**src/rtl/cpu_trace_fifo.sv**
```systemverilog
// cpu_trace_fifo: captures each change of the CPU a0 register into a show-ahead FIFO.
// A capture happens when en_i is high and a0_i differs from the last captured value.
// Optional feature: define TRACE_PC_EN to store pc_i with each entry and expose pc_o.
module cpu_trace_fifo #(
    parameter int unsigned DW    = 32,
    parameter int unsigned DEPTH = 16
) (
    input  logic                       clk,
    input  logic                       rst,
    input  logic                       en_i,
    input  logic                       flush_i,
    input  logic [DW-1:0]              a0_i,
    input  logic [DW-1:0]              pc_i,
    input  logic                       ready_i,
    output logic                       valid_o,
    output logic [DW-1:0]              data_o,
    output logic [$clog2(DEPTH):0]     count_o,
    output logic                       overflow_o
`ifdef TRACE_PC_EN
    ,
    output logic [DW-1:0]              pc_o
`endif
);

    localparam int unsigned AW = $clog2(DEPTH);
    localparam int unsigned CW = AW + 1;

    logic [AW-1:0] wr_ptr_q, wr_ptr_d;
    logic [AW-1:0] rd_ptr_q, rd_ptr_d;
    logic [CW-1:0] count_q, count_d;
    logic          overflow_q, overflow_d;
    logic [DW-1:0] last_q, last_d;

    logic [DW-1:0] data_mem_q [DEPTH];
`ifdef TRACE_PC_EN
    logic [DW-1:0] pc_mem_q [DEPTH];
`else
    logic          unused_pc;
    assign unused_pc = ^pc_i;
`endif

    logic capture;
    logic full;
    logic valid;
    logic pop;
    logic push;
    logic drop;
    logic wr_en;

    // Event decode and next-state computation; flush wins over push/pop but not over last_q.
    always_comb begin
        valid   = (count_q != '0);
        full    = (count_q == CW'(DEPTH));
        capture = en_i && (a0_i != last_q);
        pop     = valid && ready_i;
        // A pop in the same cycle frees a slot, so a full FIFO can still accept.
        push    = capture && (!full || pop);
        drop    = capture && full && !pop;

        wr_ptr_d   = wr_ptr_q;
        rd_ptr_d   = rd_ptr_q;
        count_d    = count_q;
        overflow_d = overflow_q;
        last_d     = capture ? a0_i : last_q;
        wr_en      = 1'b0;

        if (flush_i) begin
            wr_ptr_d   = '0;
            rd_ptr_d   = '0;
            count_d    = '0;
            overflow_d = 1'b0;
        end else begin
            wr_en = push;
            if (push) begin
                wr_ptr_d = wr_ptr_q + AW'(1);
            end
            if (pop) begin
                rd_ptr_d = rd_ptr_q + AW'(1);
            end
            unique case ({push, pop})
                2'b10:   count_d = count_q + CW'(1);
                2'b01:   count_d = count_q - CW'(1);
                default: count_d = count_q;
            endcase
            overflow_d = overflow_q | drop;
        end
    end

    // Control state register with asynchronous active-low reset.
    always_ff @(posedge clk or negedge rst) begin
        if (!rst) begin
            wr_ptr_q   <= '0;
            rd_ptr_q   <= '0;
            count_q    <= '0;
            overflow_q <= 1'b0;
            last_q     <= '0;
        end else begin
            wr_ptr_q   <= wr_ptr_d;
            rd_ptr_q   <= rd_ptr_d;
            count_q    <= count_d;
            overflow_q <= overflow_d;
            last_q     <= last_d;
        end
    end

    // Entry storage; contents are qualified by count_q so no reset is needed.
    always_ff @(posedge clk) begin
        if (wr_en) begin
            data_mem_q[wr_ptr_q] <= a0_i;
`ifdef TRACE_PC_EN
            pc_mem_q[wr_ptr_q]   <= pc_i;
`endif
        end
    end

    // Show-ahead head outputs, forced to zero while empty.
    always_comb begin
        valid_o    = valid;
        count_o    = count_q;
        overflow_o = overflow_q;
        data_o     = valid ? data_mem_q[rd_ptr_q] : '0;
`ifdef TRACE_PC_EN
        pc_o       = valid ? pc_mem_q[rd_ptr_q] : '0;
`endif
    end

endmodule

```
**config.mk**
```make
export PLATFORM = asap7
export DESIGN_NAME = cpu_trace_fifo
export DESIGN_NICKNAME = d
export VERILOG_FILES = /design/src/rtl/cpu_trace_fifo.sv
export SDC_FILE = /design/constraint.sdc
export NUM_CORES = 1
export LEC_CHECK = 0
export BUFFER_PORTS_ARGS = -buffer_cell BUFx3_ASAP7_75t_R
export CAP_MARGIN = 0
export CORE_MARGIN = 1.5
export CORE_UTILIZATION = 61
export CORNER = WC
export CTS_BUF_LIST = BUFx8_ASAP7_75t_R
export DETAILED_ROUTE_END_ITERATION = 16
export PLACE_DENSITY = 0.91
export REMOVE_ABC_BUFFERS = 1
export SYNTH_ARGS = -nofsm -noshare
export SYNTH_HDL_FRONTEND = slang
export SYNTH_SLANG_ARGS = --single-unit
export TNS_END_PERCENT = 50
```
**constraint.sdc**
```tcl
# times in ps, capacitances in fF
create_clock -name clk -period 1290 [get_ports clk]
set_clock_uncertainty 15 [all_clocks]
set_input_delay 322.5 -clock clk [delete_from_list [all_inputs] [get_ports clk]]
set_output_delay 322.5 -clock clk [all_outputs]
set_load 2 [all_outputs]
```
**asap7_excerpts/config.mk**
```make
# From asap7/config.mk (excerpt)
# The design's config.mk overrides what is set with ?=.
export DONT_USE_CELLS          = *x1p*_ASAP7* *xp*_ASAP7*
export DONT_USE_CELLS          += SDF* ICG*
export MIN_ROUTING_LAYER       ?= M2
export MIN_CLK_ROUTING_LAYER   ?= M4
export MAX_ROUTING_LAYER       ?= M7
```
**asap7_excerpts/tech.lef**
```lef
# From asap7/lef/asap7_tech_1x_201209.lef (excerpt)
LAYER M1
  TYPE ROUTING ;
  DIRECTION VERTICAL ;
  PITCH 0.036 ;
  WIDTH 0.018 ;
END M1
LAYER M2
  TYPE ROUTING ;
  DIRECTION HORIZONTAL ;
  WIDTH 0.018 ;
  PITCH 0.045 0.036 ;
END M2
LAYER M3
  TYPE ROUTING ;
  DIRECTION VERTICAL ;
  PITCH 0.036 ;
  WIDTH 0.018 ;
END M3
LAYER M4
  TYPE ROUTING ;
  DIRECTION HORIZONTAL ;
  PITCH 0.048 ;
  WIDTH 0.024 ;
END M4
LAYER M5
  TYPE ROUTING ;
  DIRECTION VERTICAL ;
  PITCH 0.048 ;
  WIDTH 0.024 ;
END M5
LAYER M6
  TYPE ROUTING ;
  DIRECTION HORIZONTAL ;
  PITCH 0.064 ;
  WIDTH 0.032 ;
END M6
LAYER M7
  TYPE ROUTING ;
  DIRECTION VERTICAL ;
  PITCH 0.064 ;
  WIDTH 0.032 ;
  TYPE ROUTING ;
  DIRECTION VERTICAL ;
END M7
# From asap7/lef/asap7sc7p5t_28_R_1x_220121a.lef (excerpt)
SITE asap7sc7p5t
  CLASS CORE ;
  SIZE 0.054 BY 0.270 ;
END asap7sc7p5t
```
**asap7_excerpts/setRC.tcl**
```tcl
# From asap7/setRC.tcl (excerpt)
# Resistance in kohm and capacitance in fF, per um of wire. Final timing uses extracted values instead.
set_layer_rc -layer M2 -resistance 4.62311E-02 -capacitance 1.84542E-01
set_layer_rc -layer M3 -resistance 3.63251E-02 -capacitance 1.53955E-01
set_layer_rc -layer M4 -resistance 2.03083E-02 -capacitance 1.89434E-01
set_layer_rc -layer M5 -resistance 1.93005E-02 -capacitance 1.71593E-01
set_layer_rc -layer M6 -resistance 1.18619E-02 -capacitance 1.76146E-01
set_layer_rc -layer M7 -resistance 1.25311E-02 -capacitance 1.47030E-01
set_wire_rc -signal -resistance 3.23151E-02 -capacitance 1.73323E-01
set_wire_rc -clock -resistance 5.13971E-02 -capacitance 1.44549E-01
```
**asap7_excerpts/cells.lib**
```liberty
/* Parts of the Liberty data used for synthesis and timing (excerpt, values as in the source).
   Cells: for some kinds of gate, the type with the most instances after synthesis of the first run.
   Some cells of the worst setup path after layout of the first run are included. Delay tables are
   given for some arcs of that path. Where several tables fit an arc's edges, the slowest sets its
   delay; tables that set no delay on this path are left out. Units and nominal conditions, the same
   in each file, are given once. Everything else is left out. */
/* asap7/lib/NLDM/asap7sc7p5t_AO_RVT_SS_nldm_211120.lib.gz */
library (asap7sc7p5t_AO_RVT_SS_nldm_211120) {
  delay_model : table_lookup;
  capacitive_load_unit (1,ff);
  leakage_power_unit : "1pW";
  time_unit : "1ps";
  voltage_unit : "1V";
  nom_temperature : 100;
  nom_voltage : 0.63;
  operating_conditions (PVT_0P63V_100C) {
    process : 1;
    temperature : 100;
    voltage : 0.63;
  }
  cell (AO21x1_ASAP7_75t_R) {
    area : 0.08748;
    leakage_power () {
      value : 1595.57;
    }
    pin (Y) {
      direction : output;
      function : "(A1 * A2) + (B)";
    }
    pin (A1) {
      direction : input;
      capacitance : 0.514506;
    }
    pin (A2) {
      direction : input;
      capacitance : 0.528252;
    }
    pin (B) {
      direction : input;
      capacitance : 0.529141;
    }
  }
}
/* asap7/lib/NLDM/asap7sc7p5t_INVBUF_RVT_SS_nldm_220122.lib.gz */
library (asap7sc7p5t_INVBUF_RVT_SS_nldm_211120) {
  lu_table_template (delay_template_7x7_x1) {
    variable_1 : input_net_transition;
    variable_2 : total_output_net_capacitance;
  }
  cell (BUFx3_ASAP7_75t_R) {
    area : 0.08748;
    pin (Y) {
      direction : output;
      function : "A";
      timing () {
        related_pin : "A";
        timing_sense : positive_unate;
        timing_type : combinational;
        cell_fall (delay_template_7x7_x1) {
          index_1 ("5, 10, 20, 40, 80, 160, 320");
          index_2 ("1.44, 2.88, 5.76, 11.52, 23.04, 46.08, 92.16");
          values ( \
            "24.8193, 28.1881, 33.8516, 43.8214, 62.7618, 100.097, 174.548", \
            "26.432, 29.8185, 35.4588, 45.4512, 64.3912, 101.754, 176.216", \
            "30.0864, 33.4763, 39.1304, 49.1311, 68.0859, 105.434, 179.877", \
            "37.0392, 40.4033, 46.0787, 56.0753, 74.8951, 112.239, 186.67", \
            "47.6339, 51.3206, 57.2445, 67.4644, 86.3942, 123.388, 197.774", \
            "61.529, 65.5229, 72.0153, 82.5057, 101.724, 138.992, 212.794", \
            "79.2514, 83.8899, 91.0093, 102.165, 121.673, 158.937, 233.361" \
          );
        }
      }
    }
    pin (A) {
      direction : input;
      capacitance : 0.587707;
    }
  }
}
/* asap7/lib/NLDM/asap7sc7p5t_OA_RVT_SS_nldm_211120.lib.gz */
library (asap7sc7p5t_OA_RVT_SS_nldm_211120) {
  lu_table_template (delay_template_7x7_x1) {
    variable_1 : input_net_transition;
    variable_2 : total_output_net_capacitance;
  }
  cell (OA211x2_ASAP7_75t_R) {
    area : 0.11664;
    pin (Y) {
      direction : output;
      function : "(A1 * B * C) + (A2 * B * C)";
      timing () {
        related_pin : "C";
        timing_sense : positive_unate;
        timing_type : combinational;
        when : "(A1 * A2 * B)";
        cell_fall (delay_template_7x7_x1) {
          index_1 ("5, 10, 20, 40, 80, 160, 320");
          index_2 ("1.44, 2.88, 5.76, 11.52, 23.04, 46.08, 92.16");
          values ( \
            "55.3076, 61.622, 71.4805, 87.7391, 116.997, 173.55, 285.534", \
            "56.8892, 63.1709, 73.0247, 89.2667, 118.586, 175.052, 287.016", \
            "60.2558, 66.5479, 76.3532, 92.6877, 122.004, 178.452, 290.452", \
            "67.6786, 73.9354, 83.786, 100.105, 129.462, 185.945, 297.911", \
            "82.7357, 88.9136, 98.7675, 115.105, 144.441, 200.895, 312.886", \
            "109.168, 115.834, 126.065, 142.508, 171.878, 228.248, 340.224", \
            "146.833, 154.321, 165.662, 183.218, 213.314, 269.73, 381.673" \
          );
        }
      }
    }
    pin (A1) {
      direction : input;
      capacitance : 0.452518;
    }
    pin (A2) {
      direction : input;
      capacitance : 0.481403;
    }
    pin (B) {
      direction : input;
      capacitance : 0.364942;
    }
    pin (C) {
      direction : input;
      capacitance : 0.375156;
    }
  }
  cell (OA21x2_ASAP7_75t_R) {
    area : 0.10206;
    leakage_power () {
      value : 2495.68;
    }
    pin (Y) {
      direction : output;
      function : "(A1 * B) + (A2 * B)";
    }
    pin (A1) {
      direction : input;
      capacitance : 0.513005;
    }
    pin (A2) {
      direction : input;
      capacitance : 0.542924;
    }
    pin (B) {
      direction : input;
      capacitance : 0.531608;
    }
  }
}
/* asap7/lib/NLDM/asap7sc7p5t_SEQ_RVT_SS_nldm_220123.lib */
library (asap7sc7p5t_SEQ_RVT_SS_nldm_220123) {
  cell (DFFHQNx1_ASAP7_75t_R) {
    area : 0.2916;
    leakage_power () {
      value : 3148.24;
    }
    pin (QN) {
      direction : output;
      function : "IQN";
    }
    pin (CLK) {
      direction : input;
      capacitance : 0.446638;
    }
    pin (D) {
      direction : input;
      capacitance : 0.524726;
    }
    ff (IQN,IQNN) {
      clocked_on : "CLK";
      next_state : "!D";
    }
  }
}
/* asap7/lib/NLDM/asap7sc7p5t_SIMPLE_RVT_SS_nldm_211120.lib.gz */
library (asap7sc7p5t_SIMPLE_RVT_SS_nldm_211120) {
  lu_table_template (delay_template_7x7_x1) {
    variable_1 : input_net_transition;
    variable_2 : total_output_net_capacitance;
  }
  cell (NAND2x1_ASAP7_75t_R) {
    area : 0.08748;
    leakage_power () {
      value : 1019.9;
    }
    pin (Y) {
      direction : output;
      function : "(!A) + (!B)";
      timing () {
        related_pin : "A";
        timing_sense : negative_unate;
        timing_type : combinational;
        cell_fall (delay_template_7x7_x1) {
          index_1 ("5, 10, 20, 40, 80, 160, 320");
          index_2 ("0.72, 1.44, 2.88, 5.76, 11.52, 23.04, 46.08");
          values ( \
            "10.402, 13.6025, 19.934, 32.554, 57.7606, 108.158, 208.919", \
            "12.0322, 15.2586, 21.6163, 34.2424, 59.4611, 109.865, 210.637", \
            "14.6827, 18.1063, 24.5065, 37.1576, 62.3612, 112.783, 213.525", \
            "18.3263, 22.4295, 29.7093, 42.6, 67.7948, 118.3, 218.948", \
            "23.3257, 28.7459, 37.6811, 52.6073, 78.271, 128.941, 229.611", \
            "28.8695, 36.6375, 48.7152, 67.6634, 98.083, 150.588, 250.867", \
            "33.6787, 45.0014, 62.3365, 88.6727, 127.749, 188.975, 294.827" \
          );
        }
      }
    }
    pin (A) {
      direction : input;
      capacitance : 0.924899;
    }
    pin (B) {
      direction : input;
      capacitance : 0.924444;
    }
  }
}
```
==> Yosys cells after proc, flatten, opt, wreduce, memory -nomap -nowiden <==
Memories as Yosys holds them, arrays and structs flattened.
Cells that the tools add are included.
{ "totals": {"ff_bits": 46, "mem_bits_rw": 512, "inputBits": 69, "output_inout_bits": 39, "wordCells": 38, "n_memories": 1} }
{ "classes": {"addsub": 4, "eq_ne": 4, "n_mux": 11, "bitwise": 1, "reduce_logical": 12} }
{ "memory_table": {"columns": ["name", "words", "word_bits", "rd", "rd_ports_with_merged_regs", "write_ports", "line_no", "rtl"], "rows": [
  ["data_mem_q", 16, 32, 1, 0, 1, "34", "logic [DW-1:0] data_mem_q [DEPTH];"]
]} }
{ "op_table": {"columns": ["op", "count"], "rows": [
  ["$mux W32", 1],
  ["$ne A32 B32 Y1", 1],
  ["$mux W4", 4],
  ["$pmux W5 S2", 1],
  ["$add A4 B1 Y4 const B", 2],
  ["$add A5 B1 Y5 const B", 1],
  ["$eq A5 B5 Y1 const B", 1],
  ["$logic_and A1 B1 Y1", 5],
  ["$mux W5", 1],
  ["$reduce_bool A5 Y1", 1],
  ["$sub A5 B1 Y5 const B", 1],
  ["$mux W1", 4],
  ["$reduce_bool A2 Y1", 2],
  ["$reduce_bool A3 Y1", 1],
  ["$eq A2 B1 Y1 const B", 1],
  ["$eq A2 B2 Y1 const B", 1],
  ["$logic_not A1 Y1", 2],
  ["$logic_or A1 B1 Y1", 1],
  ["$or A1 B1 Y1", 1]
]} }

==> Longest topological paths before layout <==
Gate-level depths: netlist of the first run.
{ "depth": {"depth_word": 7, "depth_mapped": 13, "mapped_depth_nobuf": 11} }

==> Worst setup path after synthesis of the first run <==
Ideal clock, no wire load.
{ "synth_path": {"kind": "in2reg", "start": "input a0_i[14]", "end": "register count_q[3] (netlist: count_o[3])", "setup_time_ps": 37.6, "arrival_ps": 843.2, "t_required_ps": 1237.4, "path_slack_ps": 394.1, "stages": 13, "n_path_buf": 2, "cell_sequence": "BUFx3 > XOR2x2 > AND4x1 > AND4x1 > AO31x2 > BUFx6f > NAND2x2 > FAx1 > FAx1 > OR3x1 > NOR2x1 > OAI21x1 > AOI21x1"} }
{ "synth_between": {"elab_chain_len": 6, "word_cells_on_any_way": 8, "classes_between": "eq/ne: 3; mux: 2; reduce/logical: 3"} }
{ "synth_lines": {"columns": ["item", "line_no", "rtl"], "rows": [
  ["start, declared", "12", "input logic [DW-1:0] a0_i,"],
  ["$ne A32 B32 Y1 *", "54", "capture = en_i && (a0_i != last_q);"],
  ["$logic_and A1 B1 Y1 *", "54", null],
  ["$logic_and A1 B1 Y1 *", "57", "push = capture && (!full || pop);"],
  ["$eq A2 B1 Y1 / $eq A2 B2 Y1 (equally long branches)", "80", "unique case ({push, pop})"],
  ["$pmux W5 S2", "80", null],
  ["$mux W5", "67", "if (flush_i) begin"],
  ["end signal, assigned", "100", "count_q <= count_d;"],
  ["end, declared", "30", "logic [CW-1:0] count_q, count_d;"]
]} }
Mark *: on every way between the ends. The rest lies on a longest branch, timed or not.
A chain may end at the register's enable or synchronous reset.

==> Worst setup path after layout of the first run <==
{ "layout_path": {"start": "register rd_ptr_q[0]", "end": "output data_o[29]"} }
{ "layout_between": {"elab_chain_len": 2} }
{ "layout_lines": {"columns": ["item", "line_no", "rtl"], "rows": [
  ["start, declared", "29", "logic [AW-1:0] rd_ptr_q, rd_ptr_d;"],
  ["start signal, assigned", "99", "rd_ptr_q <= rd_ptr_d;"],
  ["$mem_v2 Z16 W32", null, null],
  ["$mux W32", "121", "data_o = valid ? data_mem_q[rd_ptr_q] : '0;"],
  ["end, declared", "16", "output logic [DW-1:0] data_o,"]
]} }
No other way between the ends.

==> Cells and area after synthesis of the first run, for the excerpt's cell types <==
{ "synth_cell_usage": {"columns": ["cell", "count", "area_um2"], "rows": [
  ["OA21x2", 526, 53.684],
  ["DFFHQNx1", 512, 149.299],
  ["NAND2x1", 504, 44.090],
  ["AO21x1", 194, 16.971],
  ["OA211x2", 138, 16.096],
  ["BUFx3", 48, 4.199],
  ["types not in the excerpt (32)", 1100, 115.911],
  ["all cells", 3022, 400.250]
]} }

==> Slew, load and delay along the final worst setup path of the first run <==
Loads are pin plus wire capacitance. Wire resistance can move a delay away from a plain table lookup.
{ "layout_path_start": {"kind": "reg2out", "launch_clock_arrival_ps": 127.6} }
{ "layout_arcs": {"columns": ["cell", "arc", "edge_in_out", "wire_delay_in_ps", "in_slew_ps", "fanout", "load_fF", "cell_delay_ps"], "rows": [
  ["DFFASRHQNx1", "CLK -> QN", "rise -> rise", 0.0, 22.3, 15, 13.01, 172.8],
  ["BUFx6f", "A -> Y", "rise -> rise", 3.1, 208.1, 117, 84.02, 126.6],
  ["BUFx3", "A -> Y", "rise -> rise", 22.2, 243.5, 32, 25.91, 118.2],
  ["NAND2x1", "A -> Y", "rise -> fall", 8.1, 141.8, 1, 0.71, 27.5],
  ["OA211x2", "B -> Y", "fall -> fall", 0.1, 27.9, 1, 0.60, 56.7],
  ["OR3x1", "C -> Y", "fall -> fall", 0.0, 24.9, 1, 0.47, 45.3],
  ["OA211x2", "C -> Y", "fall -> fall", 0.0, 19.8, 1, 0.56, 56.4],
  ["OA21x2", "A1 -> Y", "fall -> fall", 0.0, 21.0, 1, 1.88, 41.6],
  ["BUFx3", "A -> Y", "fall -> fall", 0.5, 22.4, 1, 2.27, 32.8]
]} }
{ "layout_path_end": {"arrival_ps": 839.8, "t_required_ps": 952.5, "path_slack_ps": 112.7} }

==> results.yml, run 1 <==
outcome:
  status: "complete, no violations"
detailed_routing:
  drt_pass1_iterations: 4
  m3_length_um: 3830
  route.antenna.remaining_nets: 0
  dr.first_iter.drc_count: 532
  drc: 0
  wl_m4_um: 1070
  wl_per_cell_um: 2.36
  wl_m2_um: 2630
  via_count: 25852
  wirelength_um: 7650
  viasPerCell: 7.97
critical_path:
  endpoint_kind: "output port"
  critPathArrivalTime_ps: 840
  slowest_delay_ps: 173
  setup.worst_path.class: "reg2out"
  cp_cell_sequence: "BUFx6f > BUFx3 > NAND2x1 > OA211x2 > OR3x1 > OA211x2 > OA21x2 > BUFx3"
  start_kind: "flip-flop"
  r2r_slack_ps: 516
  path_max_fanout: 117
  crit_path_top_delay_cell: "DFFASRHQNx1"
  crit_required_ps: 953
synthesis:
  synthCells: 3022
  synthTopCellsByArea: "DFFHQNx1, OA21x2, NAND2x1, DFFASRHQNx1, AO21x1"
  synth_top_flop_cell: "DFFHQNx1"
  ys_warn_count: 1
  ys_ff_latch: 558
  synth-seq-area-share: 0.417
  synth_top_cell_area_share: 0.373
  synth.distinct_cells: 38
  synth_async_sr_flop_share: 0.0824
  netlist_area_um2: 400
  synth_area_per_cell_um2: 0.132
  yosysTopAreaCell: "DFFHQNx1"
clock_network:
  cts_resized: 0
  numCtsBuffers: 69
  clock_latency_ps: 129
  clk_path_buf_depth: 3
  cts_root_buffer: "BUFx8"
  postCtsHoldBufs: 0
  clkSinkCount: 558
  tritoncts: "done"
  htreeDepth: 3
  cts_setup_buffers: 0
  path_clk_slew_ps: 22
worst_hold_path:
  hp-class: "reg2reg"
power_and_ir_drop:
  p_sw_uw: 367
  fin_total_pwr_uw: 1290
  p_int_uw: 917
  power_leakage_uw: 5.12
  powerDensity_nw_per_um2: 3180
  seqPwrFrac: 0.425
  clock_power_share: 0.248
  switching_share: 0.285
  ir_worst_vdd_v: 0.00107
  comb_power_share: 0.327
die:
  core-area_um2: 650
  die_h_um: 28.6
  num_io_pins: 108
  die_width_um: 28.6
  start_util: 0.616
  die_area_um2: 819
  row_count: 94
layout:
  drive_gt1_frac: 0.413
  layout_common_cells: "OA21x2, DFFHQNx1, NAND2x1, AO21x1, AND2x2"
  final_common_cell: "OA21x2"
  areaGrowthSynthToFinish_pct: 1.32
  fin_cells: 3245
  insertedDiodeCount: 0
  fin_util: 0.624
  nets: 3029
grt:
  grt_pass1_wl_um: 12100
  grt-ovfl-total: 0
  grt_max_degree: 118
  grt_pass1_vias: 24152
  grt_usage: 0.110
placed_design:
  place.gp.congestion: 0.560
  dp_cells: 3123
  place_hpwl_um: 4340
  portBuffers: 75
sta:
  fin_crit_ps: 1177
  worst_hold_slack_ps: 81.3
  setup_tns_ps: 0
  hold_violations: 0
  setup_violations: 0
  slew_headroom: 0.149
  max_freq_mhz: 849
  finalCritPeriodShare: 0.913
  rsz0062_at_grt: "false"
  worst_pin_slew_ps: 272
  drv_slew: 0
flow_run:
  drv_cap: 0
## worst paths after layout
| check | startpoint | endpoint | cells past startpoint |
|---|---|---|---|
| min in group asynchronous | rst | overflow_o$_DFF_PN0_ | 1 |
| worst max register to register | last_q[14]$_DFFE_PN0P_ | data_mem_q[0][24]$_DFFE_PP_ | 9 |
| worst min-delay path | data_mem_q[14][23]$_DFFE_PP_ | data_mem_q[14][23]$_DFFE_PP_ | 2 |
| worst min register to register | data_mem_q[14][23]$_DFFE_PP_ | data_mem_q[14][23]$_DFFE_PP_ | 2 |
| worst max-delay path | rd_ptr_q[0]$_DFFE_PN0P_ | data_o[29] | 8 |
| max in group asynchronous | rst | last_q[30]$_DFFE_PN0P_ | 1 |
## through the flow
stage	setup WS [ps]	cell area, um^2
final	113	406
after global routing	82.7	406
after CTS	114	406
after detailed placement	257	389
after global placement	263	389
after floorplan	-2274	371
## flip-flops by register name, indices dropped and copies added, names as in the netlist
name	cells
overflow_o	1
last_q	32
wr_ptr_q	4
data_mem_q	512
count_o	5
rd_ptr_q	4
## critical path, delay by kind of cell, from the launching register on
kind                   cells  cell delay (ps)
AO/OA/AOI/OAI              3              155
buffers and inverters      3              278
flip-flops                 1              173
AND/OR/NAND/NOR            2               73
## synth_stat cells (2+ instances only)
master       instances
BUFx6f              39
OR4x1                7
AO21x2             112
XOR2x1               2
AND2x2             179
OR5x1                6
INVx1              138
AND4x1              11
AND3x1              21
OA21x2             526
AND5x1               2
FAx1                 2
OR2x2               35
BUFx10               3
NAND2x1            504
XOR2x2              30
XNOR2x2              4
NOR3x2               4
BUFx2              176
AO21x1             194
BUFx3               48
BUFx4f               2
OA211x2            138
NOR2x1             131
OAI21x1             37
DFFHQNx1           512
OR3x1               76
DFFASRHQNx1         46
BUFx12f             28
## layer usage
layer  vias up  share of wire  GRT usage
M2       14084           0.34      0.260
M4         132           0.14     0.0260
M6           0              0          0
M1        9810              -          -
M5           0          0.016     0.0181
M3        1826           0.50      0.230
M7           -              0          0
## power by group through the flow
stage / registers [uW] / clock network (uW) / logic, uW
global route: 552 / 333 / 440
finish: 548 / 319 / 421
detailed placement: 560 / 0 / 419
CTS: 548 / 318 / 421
global placement: 558 / 0 / 413
floorplan: 580 / 0 / 385
## area by class of cell
class | instances | area (um^2)
fill | 2959 | 244
multi-input combinational | 2027 | 196
sequential | 558 | 167
clock buffer | 84 | 14.7
timing repair buffer | 117 | 10.7
tap | 236 | 6.88
inverter | 139 | 6.21
tie | 46 | 2.01
clock inverter | 38 | 1.91
## kinds of logic after synthesis
kind of cell,count (synthesis),share of synthesized area
AO/OA/AOI/OAI,1011,0.258
XOR/XNOR,36,0.0145
adder cells (fa/ha/maj),2,0.00102
buffers and inverters,436,0.0927
flip-flops,558,0.417
other,1,0.000109
AND/OR/NAND/NOR,978,0.217
(Power assumes the default switching activity.)
==> run 2, diff against run 1 <==
==> constraint.sdc (replaced) <==
# times in ps, capacitances in fF
create_clock -name clk -period 1290 [get_ports clk]
set_clock_uncertainty 15 [all_clocks]
set_input_delay 64.5 -clock clk [delete_from_list [all_inputs] [get_ports clk]]
set_output_delay 64.5 -clock clk [all_outputs]
set_load 2 [all_outputs]
==> run 2 against run 1 <==
Combinational power is essentially flat. Final area is 0.78% higher. Clock power up 3%. First-iteration DRC count up 12%. Sequential power barely moved. Clock-buffer cell count rose by 5. Maximum frequency grew 26%. Non-clock buffer count rose by 37. Power grew 0.66%. Flip-flop and latch count stayed put. Utilization rose by 0.48 points. Largest cell class unchanged. Largest power group unchanged.
==> results.yml, run 2 (same netlist as run 1, synthesis figures left out) <==
outcome:
  status: "complete, no violations"
clock_network:
  path_clk_slew_ps: 23
  clock_latency_ps: 129
  clkSinkCount: 558
  tritoncts: "done"
  clk_path_buf_depth: 3
  cts_root_buffer: "BUFx8"
  postCtsHoldBufs: 39
  cts_setup_buffers: 0
  numCtsBuffers: 68
  htreeDepth: 3
critical_path:
  crit_path_top_delay_cell: "BUFx5"
  path_max_fanout: 90
  critPathArrivalTime_ps: 852
  critPathBufInv: 4
  start_kind: "flip-flop"
  setup.worst_path.class: "reg2out"
  crit_required_ps: 1211
  worstReg2RegStart: "last_q[2]$_DFFE_PN0P_"
  endpoint_kind: "output port"
  path_common_cell: "BUFx5"
  slowest_delay_ps: 112
  startpoint: "rd_ptr_q[0]$_DFFE_PN0P_"
  cp_cell_sequence: "BUFx5 > BUFx5 > AND2x2 > AO21x1 > OR2x2 > OA211x2 > OR3x1 > INVx1 > OA21x2 > BUFx3"
  cpLargestDelayFamily: "buffers and inverters"
detailed_routing:
  wl_per_cell_um: 2.33
  via_count: 26114
  wl_m2_um: 2690
  drc: 0
  dr.first_iter.drc_count: 597
  route.antenna.remaining_nets: 0
  dr.max_layer_used: "M5"
  wl_m4_um: 1010
  m3_length_um: 3820
  wirelength_um: 7650
  viasPerCell: 7.96
  drt_pass1_iterations: 4
die:
  num_io_pins: 108
  start_util: 0.616
  die_width_um: 28.6
  core-area_um2: 650
  die_h_um: 28.6
  row_count: 94
  die_area_um2: 819
sta:
  max_freq_mhz: 1070
  rsz0062_at_grt: "false"
  finalCritPeriodShare: 0.722
  drv_slew: 0
  worst_pin_slew_ps: 279
  setup_violations: 0
  slew_headroom: 0.127
  fin_crit_ps: 932
  hold_violations: 0
power_and_ir_drop:
  fin_total_pwr_uw: 1300
  power_leakage_uw: 5.16
  ir_worst_vdd_v: 0.00109
  powerDensity_nw_per_um2: 3170
layout:
  multi_input_area_um2: 196
  final_area_um2: 409
  ff_latch_area_um2: 167
  drive_gt1_frac: 0.423
  fillCellCount: 2941
  layout_common_cells: "OA21x2, DFFHQNx1, NAND2x1, AO21x1, AND2x2"
  fin_util: 0.629
  largest-register: "data_mem_q"
  nets: 3065
  largest_reg_flops: 512
  insertedDiodeCount: 0
  areaGrowthSynthToFinish_pct: 2.11
  final_common_cell: "OA21x2"
grt:
  grt_pass1_wl_um: 12200
  grt-ovfl-total: 0
  grt_usage: 0.110
  grt_pass1_vias: 24536
  grt_max_degree: 111
placed_design:
  portBuffers: 75
  place_hpwl_um: 4250
  post_dp_cell_area_um2: 388
  place.gp.congestion: 0.551
worst_hold_path:
  hold_start: "a0_i[15]"
  hp-class: "in2reg"
flow_run:
  drv_cap: 0
-- run 2: cell count changes in the layout (fill, tap and decap cells not counted) --
cell and delta:
BUFx5 -1, INVx5 -1, INVx1 -9, INVx3 +1
BUFx2 +39, BUFx8 +5, BUFx3 -1, INVx2 +1
-- run 2: where the power goes --
group | switching, uW | total, uW | internal (uW)
Sequential | 45.7 | 548 | 500
Clock | 142 | 328 | 186
Combinational | 178 | 422 | 241
-- run 2: layer usage --
layer / global-route usage / up-vias
M1: - / 9879
M2: 0.261 / 14290
M3: 0.230 / 1783
M4: 0.0242 / 162
M5: 0.0181 / 0
M6: 0 / 0
M7: 0 / -
-- run 2: per-stage QoR --
step           worst slack, ps  hold WS [ps]  setup TNS, ps  cells
6_report                   358          8.53              0   3279
5_1_grt                    348         0.510              0   3279
4_1_cts                    380         0.122              0   3276
3_5_place_dp               489          80.0              0   3118
3_3_place_gp               499          80.3              0   3118
2_1_floorplan            -2016          21.3         -68961   2770
-- run 2: final timing paths --
| kind | endpoint | depth (start not counted) | slack [ps] |
|---|---|---|---|
| worst max-delay path | data_o[18] | 10 | 358 |
| worst min register to register | data_mem_q[14][13]$_DFFE_PP_ | 2 | 81 |
| max in group asynchronous | last_q[23]$_DFFE_PN0P_ | 5 | 1192 |
| worst max register to register | data_mem_q[4][27]$_DFFE_PP_ | 8 | 478 |
| min in group asynchronous | overflow_o$_DFF_PN0_ | 5 | 17 |
| worst min-delay path | last_q[15]$_DFFE_PN0P_ | 3 | 9 |
-- run 2: cell type report --
type | instances | share of cell area
clock buffer | 89 | 0.0381
tie | 46 | 0.00492
clock inverter | 30 | 0.00378
sequential | 558 | 0.408
timing repair buffer | 154 | 0.0327
multi-input combinational | 2027 | 0.480
tap | 236 | 0.0168
inverter | 139 | 0.0152
-- run 2: worst register-to-register path, stage delays in order, from the launching register on --
cell and delay (ps):
DFFASRHQNx1 102, XOR2x2 60, AND4x1 56, AND4x1 54, AO31x2 115, NOR3x2 176
BUFx5 117, NOR2x1 59, AO21x2 33
